$ cat src/rtl/apb3_pkg.sv
// Shared constants and FSM state encoding for the APB3 master bridge.
package apb3_pkg;

  localparam int unsigned APB3_NUM_SLOTS = 16;
  localparam int unsigned APB3_SLOT_W    = 4;

  typedef enum logic [1:0] {
    ST_IDLE   = 2'd0,
    ST_SETUP  = 2'd1,
    ST_ACCESS = 2'd2,
    ST_RESP   = 2'd3
  } apb3_state_e;

endpackage

$ cat src/rtl/apb3_slot_decode.sv
// Slot number plus enable to one-hot PSELS vector (combinational).
module apb3_slot_decode
  import apb3_pkg::*;
(
  input  logic [APB3_SLOT_W-1:0]    slot,
  input  logic                      en,
  output logic [APB3_NUM_SLOTS-1:0] psels_c
);

  always_comb begin
    psels_c = '0;
    if (en) psels_c[slot] = 1'b1;
  end

endmodule

$ cat src/rtl/apb3_master_bridge.sv
// APB3 initiator: single-beat fabric commands become SETUP/ACCESS transfers
// on a 16-slot APB bus, with wait-state handling and a bounded timeout.
module apb3_master_bridge
  import apb3_pkg::*;
#(
  parameter int unsigned APB_DWIDTH     = 32,
  parameter int unsigned SLOT_SHIFT     = 24,
  parameter int unsigned TIMEOUT_CYCLES = 256
) (
  input  logic                      PCLK,
  input  logic                      PRESETN,
  input  logic                      cmd_valid,
  output logic                      cmd_ready,
  input  logic                      cmd_write,
  input  logic [31:0]               cmd_addr,
  input  logic [APB_DWIDTH-1:0]     cmd_wdata,
  output logic                      rsp_valid,
  output logic [APB_DWIDTH-1:0]     rsp_rdata,
  output logic                      rsp_err,
  output logic                      rsp_timeout,
  output logic [31:0]               PADDR,
  output logic [APB3_NUM_SLOTS-1:0] PSELS,
  output logic                      PENABLE,
  output logic                      PWRITE,
  output logic [APB_DWIDTH-1:0]     PWDATA,
  input  logic                      PREADY,
  input  logic                      PSLVERR,
  input  logic [APB_DWIDTH-1:0]     PRDATA
);

  // A zero TIMEOUT_CYCLES still needs a legal 1-bit counter.
  localparam int unsigned CNT_W   = (TIMEOUT_CYCLES == 0) ? 1 : $clog2(TIMEOUT_CYCLES + 1);
  localparam int unsigned TO_LAST = (TIMEOUT_CYCLES == 0) ? 0 : TIMEOUT_CYCLES - 1;
  localparam bit          TO_EN   = (TIMEOUT_CYCLES != 0);

  apb3_state_e               state_q, state_d;
  logic [CNT_W-1:0]          cnt_q, cnt_d;
  logic [APB3_SLOT_W-1:0]    slot_q, slot_d;
  logic                      psel_en_d;
  logic [APB3_NUM_SLOTS-1:0] psels_d;
  logic                      cmd_ready_d, rsp_valid_d, rsp_err_d, rsp_timeout_d;
  logic                      penable_d, pwrite_d;
  logic [APB_DWIDTH-1:0]     rsp_rdata_d, pwdata_d;
  logic [31:0]               paddr_d;

  apb3_slot_decode u_slot_decode (
    .slot    (slot_d),
    .en      (psel_en_d),
    .psels_c (psels_d)
  );

  // Next-state and next-output logic; every output is registered below.
  always_comb begin
    state_d       = state_q;
    cnt_d         = cnt_q;
    slot_d        = slot_q;
    psel_en_d     = 1'b0;
    cmd_ready_d   = 1'b0;
    rsp_valid_d   = 1'b0;
    rsp_rdata_d   = rsp_rdata;
    rsp_err_d     = rsp_err;
    rsp_timeout_d = rsp_timeout;
    penable_d     = 1'b0;
    paddr_d       = PADDR;
    pwrite_d      = PWRITE;
    pwdata_d      = PWDATA;

    case (state_q)
      ST_IDLE: begin
        cmd_ready_d = 1'b1;
        if (cmd_valid && cmd_ready) begin
          state_d     = ST_SETUP;
          cmd_ready_d = 1'b0;
          paddr_d     = cmd_addr;
          pwrite_d    = cmd_write;
          pwdata_d    = cmd_wdata;
          slot_d      = cmd_addr[SLOT_SHIFT +: APB3_SLOT_W];
          psel_en_d   = 1'b1;
        end
      end
      ST_SETUP: begin
        state_d   = ST_ACCESS;
        psel_en_d = 1'b1;
        penable_d = 1'b1;
        cnt_d     = '0;
      end
      ST_ACCESS: begin
        psel_en_d = 1'b1;
        penable_d = 1'b1;
        // PREADY wins over an expiring count.
        if (PREADY) begin
          state_d       = ST_RESP;
          psel_en_d     = 1'b0;
          penable_d     = 1'b0;
          rsp_valid_d   = 1'b1;
          rsp_rdata_d   = PWRITE ? '0 : PRDATA;
          rsp_err_d     = PSLVERR;
          rsp_timeout_d = 1'b0;
        end else if (TO_EN && (cnt_q == CNT_W'(TO_LAST))) begin
          state_d       = ST_RESP;
          psel_en_d     = 1'b0;
          penable_d     = 1'b0;
          rsp_valid_d   = 1'b1;
          rsp_rdata_d   = '0;
          rsp_err_d     = 1'b1;
          rsp_timeout_d = 1'b1;
        end else begin
          cnt_d = cnt_q + CNT_W'(1);
        end
      end
      ST_RESP: begin
        state_d     = ST_IDLE;
        cmd_ready_d = 1'b1;
      end
      default: begin
        state_d     = ST_IDLE;
        cmd_ready_d = 1'b1;
      end
    endcase
  end

  always_ff @(posedge PCLK or negedge PRESETN) begin
    if (!PRESETN) begin
      state_q     <= ST_IDLE;
      cnt_q       <= '0;
      slot_q      <= '0;
      cmd_ready   <= 1'b1;
      rsp_valid   <= 1'b0;
      rsp_rdata   <= '0;
      rsp_err     <= 1'b0;
      rsp_timeout <= 1'b0;
      PADDR       <= '0;
      PSELS       <= '0;
      PENABLE     <= 1'b0;
      PWRITE      <= 1'b0;
      PWDATA      <= '0;
    end else begin
      state_q     <= state_d;
      cnt_q       <= cnt_d;
      slot_q      <= slot_d;
      cmd_ready   <= cmd_ready_d;
      rsp_valid   <= rsp_valid_d;
      rsp_rdata   <= rsp_rdata_d;
      rsp_err     <= rsp_err_d;
      rsp_timeout <= rsp_timeout_d;
      PADDR       <= paddr_d;
      PSELS       <= psels_d;
      PENABLE     <= penable_d;
      PWRITE      <= pwrite_d;
      PWDATA      <= pwdata_d;
    end
  end

endmodule

$ cat config.mk
export PLATFORM = ihp-sg13g2
export DESIGN_NAME = apb3_master_bridge
export DESIGN_NICKNAME = d
export VERILOG_FILES = /design/src/rtl/apb3_pkg.sv /design/src/rtl/apb3_slot_decode.sv /design/src/rtl/apb3_master_bridge.sv
export SDC_FILE = /design/constraint.sdc
export NUM_CORES = 1
export LEC_CHECK = 0
export ABC_AREA = 1
export BUFFER_PORTS_ARGS = -buffer_cell sg13g2_buf_2
export CAP_MARGIN = 20
export CORE_MARGIN = 17
export CORE_UTILIZATION = 45
export CTS_CLUSTER_DIAMETER = 120
export DETAILED_ROUTE_END_ITERATION = 10
export PLACE_DENSITY = 0.76
export SLEW_MARGIN = 10
export SYNTH_ARGS = -nofsm -noshare
export SYNTH_HDL_FRONTEND = slang
export SYNTH_SLANG_ARGS = --single-unit
$ cat constraint.sdc
create_clock -name PCLK -period 1.35 [get_ports PCLK]
set_input_delay 0.0675 -clock PCLK [delete_from_list [all_inputs] [get_ports PCLK]]
set_output_delay 0.0675 -clock PCLK [all_outputs]
set_load 0.01 [all_outputs]
[After elaboration in Yosys (flattened, before gate mapping)]
Index checks and enable logic that the tools add are counted.
Cells by class
  eq/ne operators: 8
  shift-type cells: 0
  $add $sub $neg: 1
  bitwise gates (word level): 0
  multipliers: 0
  multiplexer cells: 28
  divide/modulo/power cells: 0
  reduce and logical (&&, ||, !) cells: 9
  magnitude comparators: 2
Operator list (count)
  2-to-1 mux 32 bit: 3
  2-to-1 mux 9 bit: 2
  case mux 9 bit (2 select lines): 1
  2-to-1 mux 16 bit: 1
  2-to-1 mux 1 bit: 11
  adder 9 x 1 -> 9 bit (second input constant): 1
  == test 9 x 8 -> 1 bit (second input constant): 1
  2-to-1 mux 4 bit: 2
  case mux 2 bit (4 select lines): 1
  2-to-1 mux 2 bit: 3
  inequality test 2 bit (second input constant): 3
  AND reduction 2 bit: 3
  < comparator 4 x 5 -> 1 bit (second input constant): 1
  demux 1 bit (select 4 bit): 1
  == test 2 bit (second input constant): 2
  greater-or-equal comparator 4 x 1 -> 1 bit (second input constant): 1
  case mux 1 bit (2 select lines): 2
  nonzero test 2 bit: 2
  inequality test 3 bit (second input constant): 1
  case mux 1 bit (3 select lines): 1
  AND reduction 3 bit: 1
  == test 2 x 1 -> 1 bit (second input constant): 1
  logical AND 1 bit: 2
  logical NOT 2 bit: 1
Storage, ports and cells
  input port bits: 102
  RAM bits: 0
  memories: 0
  ROM bits: 0
  output and inout port bits: 118
  latch bits: 0
  register bits after elaboration: 133
  logic and storage cells: 61

[Longest topological paths before layout]
Gate-level depths: netlist of run 1.
  depth in word-level cells: 8
  mapped depth: 11
  depth with buffers taken out: 10

[Cells and area by module]
A second synthesis of run 1 with hierarchy kept.
Unflattened totals
  cells, all modules: 448
  area total of the unflattened synthesis: 9763.3 um2
Modules (own cells, without submodules)
  apb3_master_bridge: area an instance 9523.8 um2, instances 1, sequential area each 6515.5 um2, cells each 416
  apb3_slot_decode: area an instance 239.5 um2, instances 1, sequential area each 0.0 um2, cells each 32

[Worst setup path before layout of run 1]
OpenSTA, ideal clock, no wires.
  path type: flip-flop to flip-flop
  from: register cnt_q[0]
  to: register rsp_rdata[10]
  setup time: 121 ps
  arrival time: 1151 ps
  cell stages (with the launch flop): 10
  buffers on the path: 2
  data required time: 1229 ps
  path slack: 77 ps
  cell sequence: dfrbpq_1 > nand2_2 > nor3_2 > nand3_1 > nor2b_2 > nand3_1 > a21oi_2 > buf_8 > buf_8 > o21ai_1
Between the ends
  cells in the longest elaborated chain, start to end: 3
RTL lines
  start, declared: line apb3_master_bridge.sv:37  | logic [CNT_W-1:0] cnt_q, cnt_d;
  start signal, assigned: line apb3_master_bridge.sv:139  | cnt_q <= cnt_d;
  == test 9 x 8 -> 1 bit: line apb3_master_bridge.sv:99  | end else if (TO_EN && (cnt_q == CNT_W'(TO_LAST))) begin
  nonzero test 2 bit (no source line)
  AND reduction 2 bit (no source line)
  end signal, assigned: line apb3_master_bridge.sv:143  | rsp_rdata <= rsp_rdata_d;
  end, declared: line apb3_master_bridge.sv:18  | output logic [APB_DWIDTH-1:0] rsp_rdata,
Every way passes these cells.
A chain may end at the register's enable or synchronous reset.

[Worst setup path in the final report of run 1]
  from: register cnt_q[1]
  to: register rsp_rdata[25]
Same word-level chain as after synthesis.

==> results.md, run 1 <==
* Global placement routability congestion at between 0.5 and 0.6
* Final setup vio count at 5
* Top_reg_cell synth: dfrbpq_1
* Via count at 4871
* Leak Pwr at 518 nW
* Initial antenna violation count at 0
* PnR Total Power at 17.9 mW
* Worst Path Arrival at ~1.6 ns
* Tmin final at 1.39 ns
* Synth Register Bits at 133
* CTS root buffer: buf_8
* Most frequent cells in the layout: 226 x buf_2, 133 x dfrbpq_1, 100 x dlygate4sd3_1
* Post-detailed-route count of antenna-violating nets at 0
* Post-detailed-placement half-perimeter wirelength at 17000 µm
* Die footprint at roughly 32000 µm²
* Core Box Area at 20900 µm²
* First DRT Iteration DRCs at 240
* Synth top area cells: dfrbpq_1 68%, mux2_1 12%, nand3_1 3.9%
* Ys Warns at 1
* Hold Crit Class: in -> async
* Fin. max-slew vios at 0
* Power density over the cells at 1160 nW/µm²
* Area grow syn2layout at 61.8%
* Synthesized instance count at 433
* Tapcell Cnt at 0
* CTS buffer count at 49
* Peak fanout along the critical path at 5
* Largest area contributor in the synthesized netlist: dfrbpq_1
* Critical Path Sink Type: register
* Fraction of the cycle the final worst path needs at 103%
* Synth Cell Area at just under 10000 µm²
* Post-synth cell types at 19
* Worst path required time at 1.57 ns
* Startpoint Class: register
* Failing checks: fanout limit, setup timing
* Row cnt at 38
* Worst-path cell chain: nand2_2, nor3_2, nand3_1, nor2b_2, nand3_1, a21oi_2, buf_2, buf_8, buf_8, nand3_1, o21ai_1
* Top-area cell type share of the netlist area at about two thirds
* Worst-path clk slew at around 0.02 ns
* Max VDD drop at 9530 µV
* Clk_skew at 0.00926 ns
* CP Class: reg -> reg
* DRT Wirelength at 26400 µm
* Inserted Diodes at 0
* GRT Total Usage at 10.5%
* Run status: finished, violations left
* Max-fanout violation count at 1
* Part of the Yosys area used for sequential elements at 67.8%
* PortBufs at around 220
* Most used cell, CP: nand3_1
* Finished layout cell area at 15500 µm²
* Most common cell after layout, fill and taps aside: buf_2
* Crit path buf inv count at 3
* RSZ-0062 raised after global routing: true
* Setup tns final at -0.0804 ns
* Drt pass-1 iters at 4
* # IOs at 220
* Vias in the first global route at 4955
* CTS H-tree depth at 5
* Worst skew pair latency at 0.36 ns
* Share of cells above drive strength 1 at between 30% and 40%
* CP max stage delay at 0.18 ns
* Slowest cell on crit path: dfrbpq_1
* Clk sinks at 133
* Slew @ Worst Pin at 0.259 ns
* Avg Synthesized Cell Area at 22.2 µm²
* GRT Residual Overflow at 0
* Die width at 180 µm
* Max_cap viols at 0
* Max-slew headroom at 89.7%
* Nets@finish at 968
* TritonCTS clock tree: built
* Vias per Instance at 5.61
* WL/cell at 30.4 µm
* Die height at 180 µm
* First-pass GRT wire length at 38500 µm
* Starting Density at 46.0%
* Largest delay contributor family on the critical path: simple AND/OR/NAND/NOR gates
* Clk buf depth at 3
* Worst setup margin at -0.0389 ns
* Fin. Hold Viols at 0
* Syn nets at 535
* DRC at 0
* Placed cell area at 11900 µm²
* Achievable frequency at 720 MHz
* Largest net degree at the start of global routing at 17
[worst paths after layout]
| check | cells past startpoint | slack, ns | to | startpoint |
|---|---|---|---|---|
| setup / recovery | 11 | -0.04 | rsp_rdata[25] | cnt_q[1] |
| hold / removal | 2 | 0.08 | rsp_rdata[9] | PRESETN |
| setup reg to reg | 11 | -0.04 | rsp_rdata[25] | cnt_q[1] |
| hold reg to reg | 2 | 0.28 | cnt_q[8] | cnt_q[8] |
| max in group asynchronous | 4 | 0.87 | PWDATA[23] | PRESETN |
| min in group PCLK | 3 | 0.24 | rsp_timeout | PREADY |
[sequential cells by signal (all words and copies together), names as in the netlist]
signal	count
state_q	2
rsp_timeout	1
rsp_valid	1
cmd_ready	1
cnt_q	9
PADDR	32
PENABLE	1
PSELS	16
PWDATA	32
PWRITE	1
rsp_err	1
rsp_rdata	32
slot_q	4
[per-layer routing]
metal	share of wire, %	global-route usage (%)	vias to the layer above	wire length [µm]
Metal5	0	0	-	0
Metal4	3.9	0.661	0	1040
Metal3	37	13.7	144	9700
Metal2	59	29.6	2315	15700
Metal1	-	-	2412	-
[final cells by class]
cell class	instances	area, µm²
flip-flops and latches	133	6520
fillers	758	5360
repair buffers	401	4610
multi-input cells	223	2560
clock buffers	49	1500
inverters	58	321
clock inverters	5	27.2
[worst reg2reg max path: stages, from the launching register on]
cell      delay [ns]
dfrbpq_1        0.18
nand2_2         0.07
nor3_2          0.08
nand3_1         0.11
nor2b_2         0.07
nand3_1         0.13
a21oi_2         0.16
buf_2           0.12
buf_8           0.08
buf_8           0.07
nand3_1         0.09
o21ai_1         0.07
[power breakdown]
part	switching [mW]	internal (mW)	total (mW)
clock	1.48	3.52	4.99
sequential	0.602	7.71	8.31
combinational	2.15	2.49	4.64
[kinds of logic (layout without fill, tap and decap cells)]
| family | after synthesis | after routing | synth area share (%) |
|---|---|---|---|
| buffers and inverters | 77 | 513 | 5.78 |
| AOI/OAI and AO/OA | 53 | 53 | 5.25 |
| DFF | 133 | 133 | 67.8 |
| and+or+nand+nor | 109 | 109 | 9.60 |
| muxes | 61 | 61 | 11.5 |
[per-stage QoR]
stage / std cells / util [%] / worst slack [ns] / hold WS [ns]
6_report: 869 / 74.4 / -0.0389 / 0.0757
5_1_grt: 869 / 74.4 / -0.150 / 0.0646
4_1_cts: 853 / 72.1 / -0.0109 / 0.0687
3_5_place_dp: 698 / 56.9 / -0.0537 / 0.225
3_3_place_gp: 698 / 56.9 / 0.0135 / 0.215
2_1_floorplan: 433 / - / 0.0774 / 0.140
[cell usage after synthesis (2+ instances only)]
cell      number
inv_1         58
buf_1         11
dfrbpq_1     133
o21ai_1       34
nor2_1        16
buf_2          2
nand2_1       28
mux2_1        61
nor2b_1       17
a21oi_1       13
nand3_1       41
buf_8          6
a21o_1         5
nor3_1         3
[repair_timing]
| action | CTS | global route |
|---|---|---|
| hold endpoints to repair | 100 | 0 |
| setup buffers | 1 | 16 |
| pin swaps | 1 | 7 |
| gates resized for setup | 2 | 43 |
| setup endpoints to repair | 6 | 70 |
| hold buffers | 100 | 0 |
Note: power is estimated with default switching activity, not from simulation.
==> run 2: changes to the inputs <==
==> constraint.sdc (replaced) <==
create_clock -name PCLK -period 1.35 [get_ports PCLK]
set_input_delay 0.135 -clock PCLK [delete_from_list [all_inputs] [get_ports PCLK]]
set_output_delay 0.135 -clock PCLK [all_outputs]
set_load 0.01 [all_outputs]
==> results.md, run 2 (same netlist as run 1, synthesis figures left out) <==
* CTS root buffer: buf_8
* CP Class: reg -> reg
* Fraction of the cycle the final worst path needs at 101%
* Post-detailed-placement half-perimeter wirelength at about 17000 µm
* Max VDD drop at around 18000 µV
* GRT Residual Overflow at 0
* Post-detailed-route count of antenna-violating nets at 0
* Most frequent cells in the layout: 238 x buf_2, 129 x dfrbpq_1, 96 x dlygate4sd3_1
* Largest delay contributor family on the critical path: simple AND/OR/NAND/NOR gates
* First-pass GRT wire length at 40100 µm
* Share of cells above drive strength 1 at 36.9%
* Sw Ratio at 24.0%
* Fin. Hold Viols at 0
* Critical path depth in cells at 10
* Drt pass-1 iters at 4
* Hold Crit Class: in -> reg
* Fin cells at 864
* Peak fanout along the critical path at 8
* Worst setup margin at -0.00938 ns
* Core Box Area at ~21000 µm²
* Clk pwr share at 28.0%
* CP max stage delay at 0.19 ns
* Placed instance count at 700
* # IOs at 220
* Crit path buf inv count at 2
* Startpoint Class: register
* Fin Hold WS at around 0.019 ns
* Cell internal pwr at approximately 14 mW
* Largest net degree at the start of global routing at 17
* RSZ-0062 raised after global routing: true
* Vias in the first global route at 5042
* Slowest cell on crit path: dfrbpq_2
* Tapcell Cnt at 0
* Placed cell area at 12000 µm²
* Combinational share of power at 25.4%
* Top flop regs: PADDR x32, PWDATA x32, rsp_rdata x32
* Worst Hold Depth at 4
* Fin. max-slew vios at 0
* Worst path required time at approximately 1.6 ns
* Max-fanout violation count at 1
* Initial antenna violation count at 0
* Die width at 180 µm
* P_sw at between 4 and 5 mW
* Seq pwr share at 46.6%
* PortBufs at 219
* Run status: finished, violations left
* Achievable frequency at between 700 and 800 MHz
* Worst r2r path cells at 10
* Setup tns final at -0.0222 ns
* Global placement routability congestion at 0.574
* Clk buf depth at 3
* Leak Pwr at 521 nW
* Vias per Instance at between 5 and 6
* WL/cell at 31.1 µm
* Row cnt at 38
* Inserted Diodes at 0
* Tmin final at 1.36 ns
* Final setup vio count at 3
* Area grow syn2layout at 59.8%
* Critical Path Sink Type: register
* CTS buffer count at 49
* Clk_skew at 0.00708 ns
* Die footprint at 32400 µm²
* Slew @ Worst Pin at 0.328 ns
* Most common cell after layout, fill and taps aside: buf_2
* Via count at about 5000
* Failing checks: fanout limit, setup timing
* TritonCTS clock tree: built
* CTS H-tree depth at 5
* Worst Path Arrival at 1.58 ns
* Die height at 180 µm
* Nets@finish at roughly 960
* Worst-path clk slew at ~0.02 ns
* First DRT Iteration DRCs at 340
* Power density over the cells at 1170 nW/µm²
* Worst skew pair latency at 0.36 ns
* Max_cap viols at 0
* GRT Total Usage at approximately 11%
* DRC at 0
* Starting Density at 46.0%
* DRT Wirelength at 26900 µm
* Finished layout cell area at 15300 µm²
* Most used cell, CP: nand3_1
* Max-slew headroom at 86.9%
* Clk sinks at between 100 and 150
* Worst-path cell chain: nand2_2, nor3_2, nand3_1, nor2b_2, nand3_1, a21oi_2, buf_8, buf_2, nand3_1, o21ai_1
run 2: cell types whose count changed in the layout (fill, tap and decap cells not counted):
cell           before  now
buf_4               2    3
buf_8              46   41
buf_1              56   49
dfrbpq_2            0    4
dlygate4sd3_1     100   96
dfrbpq_1          133  129
nor2_1             16   14
a21oi_2             2    1
buf_16             20   18
a21oi_1            12   13
buf_2             226  238
nor2_2              0    2
run 2: worst min-delay path, stage by stage:
cell and delay, ns:
buf_2 0.06, nand2_1 0.03, inv_1 0.04, a21o_1 0.07
run 2: power by group through the flow:
stage | clock (mW) | sequential, mW | combinational (mW)
final | 5.02 | 8.33 | 4.55
after global routing | 5.25 | 8.45 | 4.88
after CTS | 5.00 | 8.26 | 4.21
after detailed placement | 0 | 8.29 | 3.95
after global placement | 0 | 8.22 | 3.87
after floorplan | 0 | 8.50 | 1.74
run 2: cell type report:
class                   count  area, µm²
fillers                   792       5550
flip-flops and latches    133       6520
repair buffers            396       4410
multi-input cells         223       2560
inverters                  58        321
clock buffers              49       1500
clock inverters             5       27.2
run 2: per-layer routing:
layer   track usage, %  wire length [µm]  vias to the layer above
Metal1               -                 -                     2400
Metal2            31.5             15800                     2382
Metal3            14.2              9960                      146
Metal4           0.440              1150                        0
Metal5               0                 0                        -
run 2: stage by stage:
stage	total power, mW	setup WS [ns]	util [%]
floorplan	10.2	0.0774	-
global route	18.6	-0.118	73.4
CTS	17.5	-0.00155	72.4
global placement	12.1	0.0378	57.3
finish	17.9	-0.00938	73.4
detailed placement	12.2	-0.146	57.3
run 2: worst paths after layout:
kind	start	endpoint	slack, ns
max	cnt_q[1]	rsp_rdata[19]	-0.009
min	cmd_addr[25]	PADDR[25]	0.02
max reg2reg	cnt_q[1]	rsp_rdata[19]	-0.009
min reg2reg	cnt_q[8]	cnt_q[8]	0.27
max in group asynchronous	PRESETN	PSELS[7]	0.80
min in group asynchronous	PRESETN	cnt_q[7]	0.06
run 2: what timing repair did:
action                                 4_1_cts  5_1_grt
pin swaps                                    4        4
setup endpoints to repair                   13       60
gates cloned                                 0        0
resized for setup                            7       25
endpoints found under the hold margin       95        1
hold buffers                                95        1
setup buffers                                6        9
==> run 3: changes to the inputs <==
- ABC_AREA: 1 -> 0
==> results.md, run 3 <==
* Inserted Diodes at 0
* Row cnt at 38
* Startpoint Class: register
* Top Layer Used: Metal5
* CP Class: reg -> reg
* Most frequent cell after synthesis: dfrbpq_1
* Post-synth cell types at 26
* Metal2 wire length at around 15000 µm
* Max-slew headroom at 87.3%
* CTS H-tree depth at 5
* Clk buf depth at 3
* Peak fanout along the critical path at 5
* Achievable frequency at between 800 and 900 MHz
* Synth Register Bits at 133
* Run status: finished, violations left
* Max-fanout violation count at 1
* RR Startpoint: cnt_q[1]
* Largest net degree at the start of global routing at 17
* Placed cell area at 12100 µm²
* Starting Density at 46.4%
* PortBufs at 219
* Global placement routability congestion at a little under 0.6
* Setup tns final at 0 ns
* Die footprint at 32900 µm²
* Max VDD drop at 20900 µV
* Worst Hold Depth at 3
* Cell internal pwr at 13.4 mW
* Core Box Area at about 21000 µm²
* Worst Hold Launch: PRDATA[17]
* Avg Synthesized Cell Area at 25.0 µm²
* Sw Ratio at 22.3%
* Most frequent cells in the layout: 227 x buf_2, 133 x dfrbpq_1, 90 x dlygate4sd3_1
* Most instantiated cells after synthesis: 133 x dfrbpq_1, 69 x mux2_1, 37 x and2_1
* Worst path required time at 1.59 ns
* Failing checks: fanout limit
* DR WL Metal3 at between 9000 and 10000 µm
* Top flop regs: PADDR x32, PWDATA x32, rsp_rdata x32
* Synthesized instance count at around 390
* Top-area cell type share of the netlist area at 66.5%
* P_sw at between 3 and 4 mW
* Area occupied by multi-input gates at roughly 3000 µm²
* Ys Warns at 1
* Tapcell Cnt at 0
* Fin. max-slew vios at 0
* Max_cap viols at 0
* Post-detailed-route count of antenna-violating nets at 0
* Synth top area cells: dfrbpq_1 67%, mux2_1 13%, a21o_1 4.5%
* Tmin final at 1.23 ns
* Post-detailed-placement half-perimeter wirelength at ~17000 µm
* TritonCTS clock tree: built
* Combinational share of power at between 20% and 30%
* PnR Total Power at 17.2 mW
* Via count at 4788
* Top_reg_cell synth: dfrbpq_1
* Vias per Instance at 5.97
* Slew @ Worst Pin at 0.318 ns
* Final setup vio count at 0
* FF+latch area at 6520 µm²
* Fin Hold WS at 0.0155 ns
* Critical Path Sink Type: register
* Clk pwr share at between 20 and 30%
* CTS buffer count at 49
* WL/cell at 32.1 µm
* Worst skew pair latency at 0.36 ns
* Fraction of the cycle the final worst path needs at around 90%
* Initial antenna violation count at 0
* Part of the Yosys area used for sequential elements at about two thirds
* Area grow syn2layout at 55.0%
* Worst-path clk slew at 0.02 ns
* GRT Residual Overflow at 0
* # IOs at 220
* Share of cells above drive strength 1 at ~36%
* Worst r2r path cells at 5
* Power density over the cells at between 1000 and 1500 nW/µm²
* DRT Wirelength at 25800 µm
* Hold Crit Class: in -> reg
* Syn nets at ~490
* Sink of the worst hold path: rsp_rdata[17]
* Die height at 182 µm
* Worst R2R Setup Slack at 0.12 ns
* Largest area contributor in the synthesized netlist: dfrbpq_1
* GRT Total Usage at 10.3%
* Leak Pwr at 538 nW
* RSZ-0062 raised after global routing: false
* Worst Path Arrival at 1.47 ns
* Clk_skew at between 0.007 and 0.008 ns
* Fillers at 811
* Most common cell after layout, fill and taps aside: buf_2
* CTS resizes at 0
* Synth Cell Area at 9790 µm²
* Detailed-routed wire length on Metal4 at roughly 1400 µm
* CTS root buffer: buf_8
* Die width at 182 µm
* Clk sinks at ~130
* Vias in the first global route at 4960
* First-pass GRT wire length at 37900 µm
* DRC at 0
* First DRT Iteration DRCs at 335
* Drt pass-1 iters at 4
* Worst reg2reg path endpoint: cnt_q[5]
* Nets@finish at 901
* Fin. Hold Viols at 0
* Finished layout cell area at 15200 µm²
* Seq pwr share at between 40% and 50%
==> run 3: cell count changes after synthesis, moves of 12 or more <==
cell | before | now
inv_1 | 58 | 7
and2_1 | 1 | 37
nand3_1 | 41 | 6
a21o_1 | 5 | 35
o21ai_1 | 34 | 9
a221oi_1 | 0 | 19
nand2_1 | 28 | 9
nor2b_1 | 17 | 5
==> run 3: cell type report <==
| class | instances | share of cell area, % |
|---|---|---|
| timing repair buffer | 378 | 27.0 |
| multi-input combinational | 230 | 19.8 |
| sequential | 133 | 42.9 |
| clock inverter | 5 | 0.179 |
| clock buffer | 49 | 9.91 |
| inverter | 7 | 0.251 |
==> run 3: logic make-up after synthesis <==
group | Yosys count | synth area share [%]
mux | 69 | 12.8
compound gates | 72 | 9.04
simple gates | 89 | 8.80
buf+inv | 28 | 2.83
flops | 133 | 66.5
==> run 3: routing by layer <==
metal   up-vias  GRT usage [%]
Metal5        -              0
Metal4        2           1.10
Metal3      153           13.3
Metal2     2294           28.8
Metal1     2339              -
==> run 3: worst max-delay path by stage <==
stage	slack (ns)	endpoint	start
2_1_floorplan	0.25	PSELS[5]	cnt_q[6]
3_3_place_gp	0.17	PSELS[9]	cnt_q[3]
3_5_place_dp	0.09	PSELS[6]	cnt_q[3]
4_1_cts	0.08	PSELS[6]	cnt_q[3]
5_1_grt	0.01	rsp_rdata[23]	state_q[0]
6_report	0.12	cnt_q[5]	cnt_q[1]
==> run 3: critical path, stage by stage (launching register included) <==
cell and delay (ns):
dfrbpq_1 0.22, nand3_1 0.16, buf_1 0.14, nor4_1 0.29
a221oi_1 0.16, a21o_1 0.14
==> run 3: power by group through the flow <==
stage          Clock [mW]  Sequential (mW)  Combinational, mW
2_1_floorplan           0             8.45               1.72
3_3_place_gp            0             8.26               3.71
3_5_place_dp            0             8.31               3.78
4_1_cts              4.92             8.29               3.95
5_1_grt              5.13             8.44               4.30
6_report             4.91             8.30               4.01
==> run 3: per-stage QoR <==
step	utilization, %	setup slack, ns	std cells
detailed placement	57.6	0.0879	655
global route	71.9	0.0128	802
CTS	71.6	0.0816	796
global placement	57.6	0.171	655
floorplan	-	0.248	391
finish	71.9	0.122	802
==> run 3: timing repair <==
action | 4_1_cts | 5_1_grt
hold buffers | 87 | 3
setup buffers | 0 | 3
endpoints found under the setup margin | 0 | 21
endpoints found under the hold margin | 87 | 3
